File: config.mk
export PLATFORM = ihp-sg13g2
export DESIGN_NAME = e1of2_channel_deserializer
export DESIGN_NICKNAME = d
export VERILOG_FILES = /design/src/rtl/e1of2_channel_deserializer.sv
export SDC_FILE = /design/constraint.sdc
export NUM_CORES = 1
export LEC_CHECK = 0
export ABC_AREA = 1
export BUFFER_PORTS_ARGS = -buffer_cell sg13g2_buf_2
export CAP_MARGIN = 20
export CORE_MARGIN = 20
export CORE_UTILIZATION = 53
export DETAILED_ROUTE_END_ITERATION = 6
export PLACE_DENSITY = 0.74
export RECOVER_POWER = 100
export SLEW_MARGIN = 20
export SYNTH_ARGS = -nofsm -noshare
export SYNTH_HDL_FRONTEND = slang
export SYNTH_SLANG_ARGS = --single-unit
File: constraint.sdc
create_clock -name clk -period 1.18 [get_ports clk]
set_input_delay 0.236 -clock clk [delete_from_list [all_inputs] [get_ports clk]]
set_output_delay 0.236 -clock clk [all_outputs]
set_load 0.005 [all_outputs]
File: src/rtl/e1of2_channel_deserializer.sv
// e1of2_channel_deserializer
// Receives a 4-phase dual-rail (e1of2) token stream.
// Both rails are synchronized into clk, and the enable handshake is driven back to the sender.
// Received bits are packed LSB-first into WIDTH-bit words.
// Complete words are buffered in a small FIFO and presented on a valid/ready stream.
`timescale 1ns/1ps
module e1of2_channel_deserializer #(
    parameter int WIDTH       = 8,
    parameter int SYNC_STAGES = 2,
    parameter int FIFO_DEPTH  = 4
) (
    input  logic                          clk,
    input  logic                          rst_n,
    input  logic                          l_d0,
    input  logic                          l_d1,
    output logic                          l_e,
    output logic                          out_valid,
    input  logic                          out_ready,
    output logic [WIDTH-1:0]              out_data,
    output logic [$clog2(FIFO_DEPTH):0]   fifo_level,
    output logic                          proto_err
);

    localparam int PTR_W = $clog2(FIFO_DEPTH);
    localparam int LVL_W = PTR_W + 1;
    localparam int CNT_W = $clog2(WIDTH + 1);

    localparam logic [LVL_W-1:0] LVL_ZERO = LVL_W'(0);
    localparam logic [LVL_W-1:0] LVL_ONE  = LVL_W'(1);
    localparam logic [LVL_W-1:0] LVL_FULL = LVL_W'(FIFO_DEPTH);
    localparam logic [PTR_W-1:0] PTR_ONE  = PTR_W'(1);
    localparam logic [CNT_W-1:0] CNT_ZERO = CNT_W'(0);
    localparam logic [CNT_W-1:0] CNT_ONE  = CNT_W'(1);
    localparam logic [CNT_W-1:0] CNT_DONE = CNT_W'(WIDTH);

    typedef enum logic [1:0] {
        ST_ACCEPT  = 2'd0,
        ST_NEUTRAL = 2'd1,
        ST_STALL   = 2'd2
    } state_t;

    // Rail synchronizers: stage 0 samples the pin, the last stage feeds the FSM.
    logic [SYNC_STAGES-1:0] d0_sync_r;
    logic [SYNC_STAGES-1:0] d1_sync_r;
    logic                   s0_s;
    logic                   s1_s;

    // Handshake FSM state.
    state_t                 state_r;
    logic [WIDTH-1:0]       word_r;
    logic [CNT_W-1:0]       bitcnt_r;
    logic                   l_e_r;
    logic                   proto_err_r;

    // Word FIFO state.
    logic [WIDTH-1:0]       mem_r [FIFO_DEPTH];
    logic [PTR_W-1:0]       wr_ptr_r;
    logic [PTR_W-1:0]       rd_ptr_r;
    logic [LVL_W-1:0]       count_r;
    logic                   out_valid_r;
    logic [WIDTH-1:0]       out_data_r;

    // Combinational helpers.
    logic                   neutral_s;
    logic                   word_done_s;
    logic                   pop_s;
    logic                   space_s;
    logic                   push_s;
    logic [LVL_W-1:0]       count_nxt_s;
    logic [PTR_W-1:0]       rd_ptr_inc_s;
    logic [WIDTH-1:0]       head_nxt_s;

    assign s0_s         = d0_sync_r[SYNC_STAGES-1];
    assign s1_s         = d1_sync_r[SYNC_STAGES-1];
    assign neutral_s    = !s0_s && !s1_s;
    assign word_done_s  = (bitcnt_r == CNT_DONE);
    assign pop_s        = out_valid_r && out_ready;
    // A pop in the same cycle frees the slot the push needs.
    assign space_s      = (count_r != LVL_FULL) || pop_s;
    assign rd_ptr_inc_s = rd_ptr_r + PTR_ONE;

    assign l_e          = l_e_r;
    assign proto_err    = proto_err_r;
    assign out_valid    = out_valid_r;
    assign out_data     = out_data_r;
    assign fifo_level   = count_r;

    // Shift both asynchronous rails through the synchronizer chains.
    always_ff @(posedge clk or negedge rst_n) begin
        if (!rst_n) begin
            d0_sync_r <= {SYNC_STAGES{1'b0}};
            d1_sync_r <= {SYNC_STAGES{1'b0}};
        end else begin
            d0_sync_r <= {d0_sync_r[SYNC_STAGES-2:0], l_d0};
            d1_sync_r <= {d1_sync_r[SYNC_STAGES-2:0], l_d1};
        end
    end

    // Decide when a completed word enters the FIFO.
    always_comb begin
        push_s = 1'b0;
        case (state_r)
            ST_NEUTRAL: push_s = neutral_s && word_done_s && space_s;
            ST_STALL:   push_s = space_s;
            default:    push_s = 1'b0;
        endcase
    end

    // Compute the next FIFO occupancy from push/pop.
    always_comb begin
        count_nxt_s = count_r;
        case ({push_s, pop_s})
            2'b10:   count_nxt_s = count_r + LVL_ONE;
            2'b01:   count_nxt_s = count_r - LVL_ONE;
            default: count_nxt_s = count_r;
        endcase
    end

    // Compute the next head word so that out_data can be a plain register.
    always_comb begin
        head_nxt_s = out_data_r;
        if (push_s && ((count_r == LVL_ZERO) || (pop_s && (count_r == LVL_ONE)))) begin
            head_nxt_s = word_r;
        end else if (pop_s && (count_r > LVL_ONE)) begin
            head_nxt_s = mem_r[rd_ptr_inc_s];
        end else begin
            head_nxt_s = out_data_r;
        end
    end

    // Handshake FSM: accept a token, wait for neutral, hand the word to the FIFO.
    always_ff @(posedge clk or negedge rst_n) begin
        if (!rst_n) begin
            state_r     <= ST_ACCEPT;
            word_r      <= {WIDTH{1'b0}};
            bitcnt_r    <= CNT_ZERO;
            l_e_r       <= 1'b1;
            proto_err_r <= 1'b0;
        end else begin
            case (state_r)
                ST_ACCEPT: begin
                    if (s0_s ^ s1_s) begin
                        // Right shift from the MSB leaves the first bit at bit 0.
                        word_r   <= {s1_s, word_r[WIDTH-1:1]};
                        bitcnt_r <= bitcnt_r + CNT_ONE;
                        state_r  <= ST_NEUTRAL;
                        l_e_r    <= 1'b0;
                    end else if (s0_s && s1_s) begin
                        proto_err_r <= 1'b1;
                        state_r     <= ST_NEUTRAL;
                        l_e_r       <= 1'b0;
                    end else begin
                        state_r <= ST_ACCEPT;
                        l_e_r   <= 1'b1;
                    end
                end
                ST_NEUTRAL: begin
                    if (neutral_s) begin
                        if (word_done_s && !space_s) begin
                            state_r <= ST_STALL;
                            l_e_r   <= 1'b0;
                        end else if (word_done_s) begin
                            word_r   <= {WIDTH{1'b0}};
                            bitcnt_r <= CNT_ZERO;
                            state_r  <= ST_ACCEPT;
                            l_e_r    <= 1'b1;
                        end else begin
                            state_r <= ST_ACCEPT;
                            l_e_r   <= 1'b1;
                        end
                    end else begin
                        state_r <= ST_NEUTRAL;
                        l_e_r   <= 1'b0;
                    end
                end
                ST_STALL: begin
                    if (space_s) begin
                        word_r   <= {WIDTH{1'b0}};
                        bitcnt_r <= CNT_ZERO;
                        state_r  <= ST_ACCEPT;
                        l_e_r    <= 1'b1;
                    end else begin
                        state_r <= ST_STALL;
                        l_e_r   <= 1'b0;
                    end
                end
                default: begin
                    state_r  <= ST_ACCEPT;
                    word_r   <= {WIDTH{1'b0}};
                    bitcnt_r <= CNT_ZERO;
                    l_e_r    <= 1'b1;
                end
            endcase
        end
    end

    // FIFO storage, pointers, occupancy and the registered head/valid outputs.
    always_ff @(posedge clk or negedge rst_n) begin
        if (!rst_n) begin
            for (int i = 0; i < FIFO_DEPTH; i++) begin
                mem_r[i] <= {WIDTH{1'b0}};
            end
            wr_ptr_r    <= {PTR_W{1'b0}};
            rd_ptr_r    <= {PTR_W{1'b0}};
            count_r     <= LVL_ZERO;
            out_valid_r <= 1'b0;
            out_data_r  <= {WIDTH{1'b0}};
        end else begin
            if (push_s) begin
                mem_r[wr_ptr_r] <= word_r;
                wr_ptr_r        <= wr_ptr_r + PTR_ONE;
            end else begin
                wr_ptr_r <= wr_ptr_r;
            end
            if (pop_s) begin
                rd_ptr_r <= rd_ptr_inc_s;
            end else begin
                rd_ptr_r <= rd_ptr_r;
            end
            count_r     <= count_nxt_s;
            out_valid_r <= (count_nxt_s != LVL_ZERO);
            out_data_r  <= head_nxt_s;
        end
    end

endmodule

File: ihp-sg13g2_excerpts/config.mk
# From ihp-sg13g2/config.mk (excerpt)
# A value set with ?= is a default, which the design's own settings replace.
export DONT_USE_CELLS += \
sg13g2_lgcp_1 \
sg13g2_sighold \
sg13g2_slgcp_1 \
sg13g2_dfrbp_2
export CORE_MARGIN ?= 17.5
export PLACE_DENSITY ?= 0.65
export MIN_ROUTING_LAYER    ?= Metal2
export MAX_ROUTING_LAYER    ?= Metal5
File: ihp-sg13g2_excerpts/tech.lef
# From ihp-sg13g2/lef/sg13g2_tech.lef (excerpt)
LAYER Metal2
  TYPE ROUTING ;
  DIRECTION VERTICAL ;
  PITCH 0.48 ;
  WIDTH 0.20 ;
END Metal2
LAYER Metal3
  TYPE ROUTING ;
  DIRECTION HORIZONTAL ;
  PITCH 0.42 ;
  WIDTH 0.20 ;
END Metal3
LAYER Metal4
  TYPE ROUTING ;
  DIRECTION VERTICAL ;
  PITCH 0.48 ;
  WIDTH 0.20 ;
END Metal4
LAYER Metal5
  TYPE ROUTING ;
  DIRECTION HORIZONTAL ;
  PITCH 0.42 ;
  WIDTH 0.20 ;
END Metal5
# From ihp-sg13g2/lef/sg13g2_stdcell.lef (excerpt)
SITE CoreSite
  CLASS CORE ;
  SIZE 0.48 BY 3.78 ;
END CoreSite
File: ihp-sg13g2_excerpts/setRC.tcl
# From ihp-sg13g2/setRC.tcl (excerpt)
# kohm/um and pF/um, for estimates until the routed wires are extracted.
set_layer_rc -layer Metal2 -resistance 2.53519E-03 -capacitance 1.69121E-04
set_layer_rc -layer Metal3 -resistance 1.54329E-03 -capacitance 1.82832E-04
set_layer_rc -layer Metal4 -resistance 6.31424E-04 -capacitance 1.66454E-04
set_layer_rc -layer Metal5 -resistance 6.84051E-04 -capacitance 8.57431E-05
set_wire_rc -signal -resistance 2.07259E-03 -capacitance 1.73072E-04
set_wire_rc -clock -resistance 2.48603E-03 -capacitance 1.44812E-04
File: ihp-sg13g2_excerpts/cells.lib
/* Excerpt of the cell library that the flow read, with its values unchanged. Cells: for some kinds
   of gate, the type with the most total area after synthesis of the first run. It also covers part
   of the worst setup path after layout of the first run. Delay tables are given for some arcs of
   that path, cut to the rows and columns near its slews and loads. Where several tables fit an
   arc's edges, the slowest sets its delay; tables that set no delay on this path are left out.
   Further tables are examples, with their first few index points only. Other cells, attributes and
   tables are omitted. */
/* ihp-sg13g2/lib/sg13g2_stdcell_typ_1p20V_25C.lib */
library (sg13g2_stdcell_typ_1p20V_25C) {
  delay_model : table_lookup;
  capacitive_load_unit (1,pf);
  leakage_power_unit : "1pW";
  time_unit : "1ns";
  voltage_unit : "1V";
  nom_temperature : 25;
  nom_voltage : 1.2;
  operating_conditions (sg13g2_stdcell_typ_1p20V_25C) {
    process : 1;
    temperature : 25;
    voltage : 1.2;
  }
  power_lut_template (POWER_7x7ds1) {
    variable_1 : input_transition_time;
    variable_2 : total_output_net_capacitance;
  }
  lu_table_template (TIMING_DELAY_7x7ds1) {
    variable_1 : input_net_transition;
    variable_2 : total_output_net_capacitance;
  }
  power_lut_template (passive_POWER_7x1ds1) {
    variable_1 : input_transition_time;
  }
  cell (sg13g2_a21o_1) {
    area : 12.7008;
    pin (X) {
      direction : "output";
      function : "((A1*A2)+B1)";
      max_capacitance : 0.3;
      timing () {
        related_pin : "A1";
        timing_sense : positive_unate;
        timing_type : combinational;
        when : "!B1";
        cell_rise (TIMING_DELAY_7x7ds1) {
          index_1 ("0.0186, 0.0966");
          index_2 ("0.001, 0.0234");
          values ( \
            "0.0807687, 0.15146", \
            "0.116643, 0.187459" \
          );
        }
      }
    }
    pin (A1) {
      direction : "input";
      capacitance : 0.00271758;
    }
    pin (A2) {
      direction : "input";
      capacitance : 0.00280734;
    }
    pin (B1) {
      direction : "input";
      capacitance : 0.00263163;
    }
  }
  cell (sg13g2_a22oi_1) {
    area : 10.8486;
    cell_leakage_power : 138.865;
    pin (Y) {
      direction : "output";
      function : "!((A1*A2)+(B1*B2))";
      max_capacitance : 0.3;
    }
    pin (A1) {
      direction : "input";
      capacitance : 0.00310361;
    }
    pin (A2) {
      direction : "input";
      capacitance : 0.00309569;
    }
    pin (B1) {
      direction : "input";
      capacitance : 0.00303787;
    }
    pin (B2) {
      direction : "input";
      capacitance : 0.00301539;
    }
  }
  cell (sg13g2_buf_1) {
    area : 7.2576;
    pin (X) {
      direction : "output";
      function : "A";
      max_capacitance : 0.3;
      timing () {
        related_pin : "A";
        timing_sense : positive_unate;
        timing_type : combinational;
        cell_fall (TIMING_DELAY_7x7ds1) {
          index_1 ("0.0186, 0.0966");
          index_2 ("0.001, 0.0234");
          values ( \
            "0.0526983, 0.107891", \
            "0.0854813, 0.142136" \
          );
        }
      }
    }
    pin (A) {
      direction : "input";
      capacitance : 0.00226339;
    }
  }
  cell (sg13g2_dfrbpq_1) {
    area : 48.9888;
    cell_leakage_power : 510.516;
    pin (Q) {
      direction : "output";
      function : "IQ";
      max_capacitance : 0.3;
    }
    pin (CLK) {
      direction : "input";
      capacitance : 0.00276968;
      internal_power () {
        rise_power (passive_POWER_7x1ds1) {
          index_1 ("0.0186, 0.0966");
          values ( \
            "0.0110468, 0.0106605" \
          );
        }
      }
    }
    pin (D) {
      direction : "input";
      capacitance : 0.00141962;
    }
    pin (RESET_B) {
      direction : "input";
      capacitance : 0.00508666;
    }
    ff (IQ,IQN) {
      clear : "RESET_B'";
      clocked_on : "CLK";
      next_state : "D";
    }
  }
  cell (sg13g2_dfrbpq_2) {
    area : 50.8032;
    pin (Q) {
      direction : "output";
      function : "IQ";
      max_capacitance : 0.6;
      timing () {
        related_pin : "CLK";
        timing_sense : non_unate;
        timing_type : rising_edge;
        cell_fall (TIMING_DELAY_7x7ds1) {
          index_1 ("0.0186, 0.0966");
          index_2 ("0.001, 0.0468, 0.078");
          values ( \
            "0.166796, 0.229169, 0.264228", \
            "0.204373, 0.266674, 0.301771" \
          );
        }
      }
    }
    pin (CLK) {
      direction : "input";
      capacitance : 0.00277906;
    }
    pin (D) {
      direction : "input";
      capacitance : 0.00142328;
    }
    pin (RESET_B) {
      direction : "input";
      capacitance : 0.00513072;
    }
    ff (IQ,IQN) {
      clear : "RESET_B'";
      clocked_on : "CLK";
      next_state : "D";
    }
  }
  cell (sg13g2_inv_4) {
    area : 10.8864;
    pin (Y) {
      direction : "output";
      function : "!(A)";
      max_capacitance : 1.2;
      timing () {
        related_pin : "A";
        timing_sense : negative_unate;
        timing_type : combinational;
        cell_rise (TIMING_DELAY_7x7ds1) {
          index_1 ("0.0186, 0.0966, 0.174");
          index_2 ("0.001, 0.0936, 0.156");
          values ( \
            "0.01671, 0.0844096, 0.127816", \
            "0.031066, 0.126824, 0.17191", \
            "0.0379709, 0.16034, 0.210845" \
          );
        }
      }
    }
    pin (A) {
      direction : "input";
      capacitance : 0.0112211;
    }
  }
  cell (sg13g2_nand2_1) {
    area : 7.2576;
    cell_leakage_power : 81.2456;
    pin (Y) {
      direction : "output";
      function : "!(A*B)";
      max_capacitance : 0.3;
      timing () {
        related_pin : "A";
        timing_sense : negative_unate;
        timing_type : combinational;
        cell_fall (TIMING_DELAY_7x7ds1) {
          index_1 ("0.0186, 0.0966");
          index_2 ("0.001, 0.0234");
          values ( \
            "0.0301493, 0.124142", \
            "0.0529312, 0.165599" \
          );
        }
      }
      internal_power () {
        related_pin : "B";
        rise_power (POWER_7x7ds1) {
          index_1 ("0.0186, 0.0966, 0.174");
          index_2 ("0.001, 0.0234, 0.039");
          values ( \
            "0.00191815, 0.00206323, 0.00203896", \
            "0.00176814, 0.00192937, 0.00193448", \
            "0.00188254, 0.00186873, 0.00190522" \
          );
        }
      }
    }
    pin (A) {
      direction : "input";
      capacitance : 0.00288593;
    }
    pin (B) {
      direction : "input";
      capacitance : 0.00297812;
    }
  }
  cell (sg13g2_nand2_2) {
    area : 10.8864;
    pin (Y) {
      direction : "output";
      function : "!(A*B)";
      max_capacitance : 0.6;
      timing () {
        related_pin : "A";
        timing_sense : negative_unate;
        timing_type : combinational;
        cell_fall (TIMING_DELAY_7x7ds1) {
          index_1 ("0.0186, 0.0966");
          index_2 ("0.001, 0.0468");
          values ( \
            "0.027759, 0.128487", \
            "0.0486642, 0.169885" \
          );
        }
      }
    }
    pin (A) {
      direction : "input";
      capacitance : 0.00559162;
    }
    pin (B) {
      direction : "input";
      capacitance : 0.00571313;
    }
  }
  cell (sg13g2_nor3_1) {
    area : 9.072;
    pin (Y) {
      direction : "output";
      function : "!(A+B+C)";
      max_capacitance : 0.3;
      timing () {
        related_pin : "B";
        timing_sense : negative_unate;
        timing_type : combinational;
        cell_rise (TIMING_DELAY_7x7ds1) {
          index_1 ("0.0186, 0.0966");
          index_2 ("0.001, 0.0234, 0.039");
          values ( \
            "0.0713288, 0.270165, 0.406929", \
            "0.0964829, 0.298894, 0.436026" \
          );
        }
      }
    }
    pin (A) {
      direction : "input";
      capacitance : 0.00301098;
    }
    pin (B) {
      direction : "input";
      capacitance : 0.00302226;
    }
    pin (C) {
      direction : "input";
      capacitance : 0.00289876;
    }
  }
  cell (sg13g2_o21ai_1) {
    area : 9.072;
    cell_leakage_power : 126.64;
    pin (Y) {
      direction : "output";
      function : "!((A1+A2)*B1)";
      max_capacitance : 0.3;
    }
    pin (A1) {
      direction : "input";
      capacitance : 0.00337155;
    }
    pin (A2) {
      direction : "input";
      capacitance : 0.0033406;
    }
    pin (B1) {
      direction : "input";
      capacitance : 0.00320963;
    }
  }
}
* The excerpt's cells in the synthesized netlist of the first run *
cells by type
  cell              number  area (µm²)
  dfrbpq_1          68      3331.2
  nand2_1           90      653.2
  o21ai_1           46      417.3
  a22oi_1           16      173.6
  nand2_2           9       98.0
  buf_1             6       43.5
  nor3_1            3       27.2
  a21o_1            1       12.7
  inv_4             1       10.9
  other types (15)  96      802.0
  total             336     5569.6

* Slew, load and delay along the final worst setup path of the first run *
Extracted parasitics: loads include the wires, and delays are computed at the effective capacitance, not at the whole load.

start of the path
  path type = register to register
  launch clock arrival = 0.3352 ns

arc by arc
  cell      timing arc  transitions  input wire delay (ns)  input transition (ns)  output load (pF)  cell delay (ns)
  dfrbpq_2  CLK->Q      rise->fall   0.0000                 0.0334                 0.0184            0.1974
  inv_4     A->Y        fall->rise   0.0004                 0.0409                 0.0135            0.0310
  nand2_2   A->Y        rise->fall   0.0002                 0.0246                 0.0204            0.0723
  buf_1     A->X        fall->fall   0.0005                 0.0709                 0.0093            0.0955
  nor3_1    B->Y        fall->rise   0.0002                 0.0388                 0.0040            0.1042
  a21o_1    A1->X       rise->rise   0.0000                 0.0885                 0.0086            0.1368
  nand2_2   A->Y        rise->fall   0.0001                 0.0490                 0.0209            0.0828
  inv_2     A->Y        fall->rise   0.0003                 0.0764                 0.0110            0.0482
  buf_1     A->X        rise->rise   0.0001                 0.0385                 0.0188            0.1105
  nand2_1   A->Y        rise->fall   0.0002                 0.0844                 0.0070            0.0788
  a21oi_1   A1->Y       fall->rise   0.0001                 0.0604                 0.0031            0.0734

at the end point
  arrival = 1.3684 ns
  required time = 1.3842 ns
  setup slack = 0.0157 ns

==> flow_metrics.env, run 1 <==
export IMPL_first_pass_iters=5
export IMPL_clockRootBuffer="buf_4"
export IMPL_wirelength_um=9390
export IMPL_period_share=0.987
export IMPL_cp_arrival_ns=1.37
export IMPL_worst_ir_drop_vdd_uv=6910
export IMPL_ys_warn_count=1
export IMPL_instances_no_fill=433
export IMPL_drtIter0Drc=155
export IMPL_p_switching_uw=1230
export IMPL_fin_crit_ns=1.16
export IMPL_worstSetupEndpoint="bitcnt_r[2]"
export IMPL_worstPathRequired_ns=1.38
export IMPL_start_util=0.554
export IMPL_num_vias=2557
export IMPL_dpl_cell_count=393
export IMPL_dieArea_mm2=0.0203
export IMPL_gr_usage_all_layers=0.0657
export IMPL_min_path_type="in2async"
export IMPL_clockBufferDepth=2
export IMPL_slew_viol_final=0
export IMPL_r2r_cells=10
export IMPL_worstReg2RegStart="d1_sync_r[1]"
export IMPL_power_frac_clock=0.288
export IMPL_tightest_slew_ns=0.241
export IMPL_netlist_top_cells_area="dfrbpq_1 60%, nand2_1 12%, o21ai_1 7.5%"
export IMPL_internal_power_uw=4690
export IMPL_synth_top_cell_area_share=0.598
export IMPL_ys_ff_latch=68
export IMPL_cts_tree="built"
export IMPL_critPathMaxStageDelay_ns=0.20
export IMPL_yosys_area_top_type="dfrbpq_1"
export IMPL_drive_gt1_frac=0.178
export IMPL_hpwl_um=6900
export IMPL_die_w_um=143
export IMPL_grt_antenna_before_repair=0
export IMPL_switching_share=0.208
export IMPL_final_core_util=0.662
export IMPL_crit_chain="inv_4 -> nand2_2 -> buf_1 -> nor3_1 -> a21o_1 -> nand2_2 -> inv_2 -> buf_1 -> nand2_1 -> a21oi_1"
export IMPL_outcome="finished, violations left"
export IMPL_clkSinkCount=68
export IMPL_syn_num_nets=341
export IMPL_grt_pass1_wl_um=14800
export IMPL_crit_slowest_cell="dfrbpq_2"
export IMPL_nNetsFinal=428
export IMPL_drv_cap=0
export IMPL_hold_viol=0
export IMPL_wl_per_cell_um=21.7
export IMPL_rsz0062_at_grt="yes"
export IMPL_coreArea_mm2=0.0100
export IMPL_final_common_cell="nand2_1"
export IMPL_startpoint="d1_sync_r[1]"
export IMPL_syn_area_mm2=0.00557
export IMPL_final_cell_mix="89 x nand2_1, 64 x dfrbpq_1, 46 x o21ai_1, 46 x buf_1, 37 x inv_1"
export IMPL_rows=26
export IMPL_synthCells=336
export IMPL_regArea_mm2=0.00334
export IMPL_post_place_ws_ns=-0.0428
export IMPL_endpoint_kind="register"
export IMPL_place_gp_congestion=0.480
export IMPL_max_slew_margin_rel=0.904
export IMPL_path_max_fanout=4
export IMPL_setup_violations=0
export IMPL_p_per_area_mw_per_mm2=891
export IMPL_ant_nets=0
export IMPL_areaGrowthSynthToFinish_pct=19.3
export IMPL_drc=0
export IMPL_ys_types=24
export IMPL_violations="max-fanout violations"
export IMPL_seq_power_share=0.572
export IMPL_via_per_inst=5.91
export IMPL_nWellTaps=0
export IMPL_r2r_end="bitcnt_r[2]"
export IMPL_start_kind="register"
export IMPL_diodes=0
export IMPL_r2r_slack_ns=0.02
export IMPL_io_buffer_count=18
export IMPL_clock_skew_ns=0.00628
export IMPL_io_pins=19
export IMPL_htree_num_levels=4
export IMPL_nFillCells=486
export IMPL_crit_type="reg2reg"
export IMPL_multi_input_area_mm2=0.00197
export IMPL_yosysSeqAreaShare=0.598
export IMPL_cp_top_family="simple AND/OR/NAND/NOR gates"
export IMPL_overflow=0
export IMPL_syn_avg_cell_area_um2=16.6
export IMPL_fin_ws_ns=0.0157
export IMPL_drv_fanout=1
export IMPL_grt_start_max_net_pins=17
export IMPL_numCtsBuffers=17
export IMPL_grt_pass1_vias=2579
export IMPL_clk_latency_ns=0.34
export IMPL_combPwrFrac=0.140
export IMPL_leakagePower_uw=0.253
export IMPL_cp_depth=10
export IMPL_fmax_mhz=859
export IMPL_clk_pin_slew_ns=0.03
export IMPL_crit_buf_inv=4
export IMPL_die_h_um=143
## cell usage after synthesis
cell / count
nand2_1: 90
dfrbpq_1: 68
o21ai_1: 46
inv_1: 27
nand3_1: 22
a22oi_1: 16
nand2_2: 9
nor2_1: 9
nand2b_1: 8
buf_1: 6
a21oi_1: 5
inv_2: 5
buf_2: 4
xnor2_1: 4
nand4_1: 3
nor2_2: 3
nor3_1: 3
nor2b_1: 2
a21o_1: 1
buf_4: 1
inv_4: 1
nand3b_1: 1
nor4_2: 1
or2_1: 1
## repair_timing
action                     CTS  global route
hold endpoints to repair     2             0
pin swaps                    8            13
hold buffers                 2             0
resized for setup            5            12
setup endpoints to repair   14            55
setup buffers                6             6
## area by class of cell
type                       instances  area share
multi-input combinational        224       0.297
clock inverter                    12     0.00983
inverter                          33      0.0303
clock buffer                      17      0.0590
timing repair buffer              79       0.102
sequential                        68       0.502
## power by group through the flow
stage | combinational [uW] | sequential [uW] | clock, uW
3_5_place_dp | 810 | 3420 | 0
6_report | 828 | 3390 | 1710
2_1_floorplan | 415 | 3440 | 0
4_1_cts | 820 | 3390 | 1740
3_3_place_gp | 787 | 3410 | 0
5_1_grt | 916 | 3400 | 1830
## state kept, by name (all words and copies together) (netlist names)
name / cells
out_valid: 1
bitcnt_r: 4
wr_ptr_r: 2
mem_r: 32
state_r: 2
rd_ptr_r: 2
d0_sync_r: 2
word_r: 8
out_data: 8
l_e: 1
proto_err: 1
fifo_level: 3
d1_sync_r: 2
## how the worst min path moves through the flow
| stage | from | endpoint |
|---|---|---|
| CTS | rst_n | d1_sync_r[0] |
| global placement | d1_sync_r[0] | d1_sync_r[1] |
| floorplan | d0_sync_r[0] | d0_sync_r[1] |
| detailed placement | d1_sync_r[0] | d1_sync_r[1] |
| finish | rst_n | d1_sync_r[0] |
| global route | rst_n | d1_sync_r[0] |
## metrics by stage
step / TNS [ns] / hold slack (ns) / total power, uW / instance area [um^2]
floorplan: -0.0896 / 0.184 / 3860 / 5570
global placement: -0.0234 / 0.185 / 4200 / 6050
detailed placement: -0.574 / 0.187 / 4230 / 6050
CTS: 0 / 0.103 / 5940 / 6590
global route: -1.36 / 0.160 / 6140 / 6650
finish: 0 / 0.165 / 5920 / 6650
## worst register-to-register path, stage by stage, from the launching register on
cell,delay (ns)
dfrbpq_2,0.20
inv_4,0.03
nand2_2,0.07
buf_1,0.10
nor3_1,0.10
a21o_1,0.14
nand2_2,0.08
inv_2,0.05
buf_1,0.11
nand2_1,0.08
a21oi_1,0.07
## layer usage
metal   share of wire  GRT usage  wire, um
Metal4          0.043    0.00420       408
Metal3           0.41      0.101      3810
Metal5              0          0         0
Metal2           0.55      0.166      5170
## logic make-up after synthesis
family          after synthesis  synth area share
simple gates                152             0.223
compound gates               68             0.117
flops                        68             0.598
buf+inv                      44            0.0518
xor+xnor                      4            0.0104
No activity file was read; power rests on OpenSTA's default activity.
==> inputs of run 2 (changes only) <==
- CORE_UTILIZATION: 53 -> 55
- CTS_BUF_LIST: unset -> sg13g2_buf_8
- PLACE_DENSITY: 0.74 -> 0.76
==> run 2 against run 1 <==
The run still ends with max-fanout violations unresolved. Global-route usage rose by 0.30 points. Non-clock buffer count rose by 1. Cell count rose by 0.23%. Sequential power barely moved. Power barely moved. Combinational power fell by 2.5%. Core utilization rose by 4.4 points. Final area rose by 0.60%. Critical path depth fell by 1. Critical endpoint is now bitcnt_r[0].
==> flow_metrics.env, run 2 (same netlist as run 1, synthesis figures left out) <==
export IMPL_die_h_um=141
export IMPL_crit_type="reg2reg"
export IMPL_htree_num_levels=4
export IMPL_seq_power_share=0.574
export IMPL_crit_slowest_cell="dfrbpq_1"
export IMPL_grt_start_max_net_pins=17
export IMPL_power_frac_clock=0.289
export IMPL_tightest_slew_ns=0.243
export IMPL_max_slew_margin_rel=0.903
export IMPL_die_w_um=141
export IMPL_grt_busiest_layer="Metal2"
export IMPL_fmax_mhz=872
export IMPL_nNetsFinal=429
export IMPL_wirelength_um=9470
export IMPL_clock_skew_ns=0.00523
export IMPL_path_max_fanout=8
export IMPL_io_pins=19
export IMPL_cp_arrival_ns=1.23
export IMPL_gr_usage_all_layers=0.0687
export IMPL_setup_violations=0
export IMPL_crit_buf_inv=3
export IMPL_drc=0
export IMPL_drv_cap=0
export IMPL_switching_share=0.206
export IMPL_num_vias=2532
export IMPL_endpoint_kind="register"
export IMPL_p_switching_uw=1220
export IMPL_start_util=0.588
export IMPL_dieArea_mm2=0.0198
export IMPL_cp_common_cell="nand2_2"
export IMPL_grt_util_metal4=0.00286
export IMPL_ant_nets=0
export IMPL_rows=25
export IMPL_p_per_area_mw_per_mm2=885
export IMPL_internal_power_uw=4700
export IMPL_drv_fanout=1
export IMPL_grt_pass1_wl_um=15100
export IMPL_first_pass_iters=4
export IMPL_final_cell_mix="88 x nand2_1, 64 x dfrbpq_1, 53 x buf_1, 46 x o21ai_1, 38 x inv_1"
export IMPL_hold_viol=0
export IMPL_final_core_util=0.705
export IMPL_diodes=0
export IMPL_violations="max-fanout violations"
export IMPL_overflow=0
export IMPL_start_kind="register"
export IMPL_combPwrFrac=0.136
export IMPL_wl_per_cell_um=21.8
export IMPL_period_share=0.972
export IMPL_rsz0062_at_grt="yes"
export IMPL_fin_crit_ns=1.15
export IMPL_top_register="mem_r"
export IMPL_grtUsagemetal3=0.101
export IMPL_ctsHoldBuffers=0
export IMPL_grt_pass1_vias=2548
export IMPL_via_per_inst=5.83
export IMPL_tns_ns=0
export IMPL_totalPowerFinal_uw=5920
export IMPL_largest_register_ff_count=32
export IMPL_clockRootBuffer="buf_8"
export IMPL_clk_pin_slew_ns=0.03
export IMPL_drtIter0Drc=191
export IMPL_numCtsBuffers=17
export IMPL_coreArea_mm2=0.00948
export IMPL_leakagePower_uw=0.214
export IMPL_place_gp_congestion=0.495
export IMPL_worstPathRequired_ns=1.26
export IMPL_clk_latency_ns=0.23
export IMPL_nWellTaps=0
export IMPL_worst_ir_drop_vdd_uv=7370
export IMPL_crit_chain="inv_4 -> nand2_2 -> buf_1 -> nor3_1 -> a21o_1 -> nand2_1 -> inv_1 -> nand2_2 -> o21ai_1"
export IMPL_min_path_type="in2reg"
export IMPL_outcome="finished, violations left"
export IMPL_cts_tree="built"
export IMPL_final_common_cell="nand2_1"
export IMPL_metal2_usage=0.181
export IMPL_io_buffer_count=18
export IMPL_clkSinkCount=68
export IMPL_drive_gt1_frac=0.161
export IMPL_cp_top_family="simple AND/OR/NAND/NOR gates"
export IMPL_clockBufferDepth=2
export IMPL_slew_viol_final=0
export IMPL_critPathMaxStageDelay_ns=0.20
export IMPL_grt_antenna_before_repair=0
export IMPL_areaGrowthSynthToFinish_pct=20.1
export IMPL_hpwl_um=6980
## run 2: changes by cell type in the layout (fill, tap and decap cells not counted), sizes merged
cell,before,now
dlygate4sd3,2,0
buf,94,97
## run 2: repair_timing
item	CTS	global route
cloned	0	0
setup buffers	1	10
pin swaps	1	13
endpoints found under the setup margin	8	49
resized for setup	0	17
## run 2: through the flow
| step | instances | setup WS [ns] | cell area [um^2] | hold slack, ns |
|---|---|---|---|---|
| after floorplan | 336 | -0.0112 | 5570 | 0.184 |
| after global placement | 394 | -0.00959 | 6120 | 0.185 |
| after detailed placement | 394 | -0.0234 | 6120 | 0.191 |
| after CTS | 424 | 0.00539 | 6600 | 0.0857 |
| after global routing | 434 | -0.0675 | 6690 | 0.0785 |
| final | 434 | 0.0334 | 6690 | 0.0994 |
## run 2: worst reg2reg max path: stages (launching register included)
cell	delay [ns]
dfrbpq_1	0.20
inv_4	0.04
nand2_2	0.06
buf_1	0.09
nor3_1	0.10
a21o_1	0.12
nand2_1	0.07
inv_1	0.06
nand2_2	0.13
o21ai_1	0.14
## run 2: metal layers
metal,vias to the layer above,wire length [um],part of all wire
Metal1,1346,-,-
Metal2,1114,5220,0.55
Metal3,72,3760,0.40
Metal4,0,491,0.052
Metal5,-,0,0
## run 2: final timing paths
check                                  start            to  slack (ns)  cells past startpoint
worst max-delay path            d1_sync_r[1]   bitcnt_r[0]        0.03                      9
worst min register to register  d0_sync_r[0]  d0_sync_r[1]        0.20                      0
worst min-delay path                    l_d0  d0_sync_r[0]         0.1                      1
worst max register to register  d1_sync_r[1]   bitcnt_r[0]        0.03                      9
min in group asynchronous              rst_n   bitcnt_r[0]        0.26                      1
max in group asynchronous              rst_n     mem_r[16]        0.40                      3
## run 2: area by class of cell
class                           count  area [um^2]
Sequential cell                    68         3340
Fill cell                         457         2790
Multi-Input combinational cell    224         1960
Timing Repair Buffer               80          729
Clock buffer                       17          401
Inverter                           33          196
Clock inverter                     12         65.3
## run 2: power groups by stage
stage          clock network [uW]  logic, uW  registers (uW)
6_report                     1710        807            3400
5_1_grt                      1840        910            3410
4_1_cts                      1740        815            3390
3_5_place_dp                    0        812            3420
3_3_place_gp                    0        796            3420
2_1_floorplan                   0        415            3440
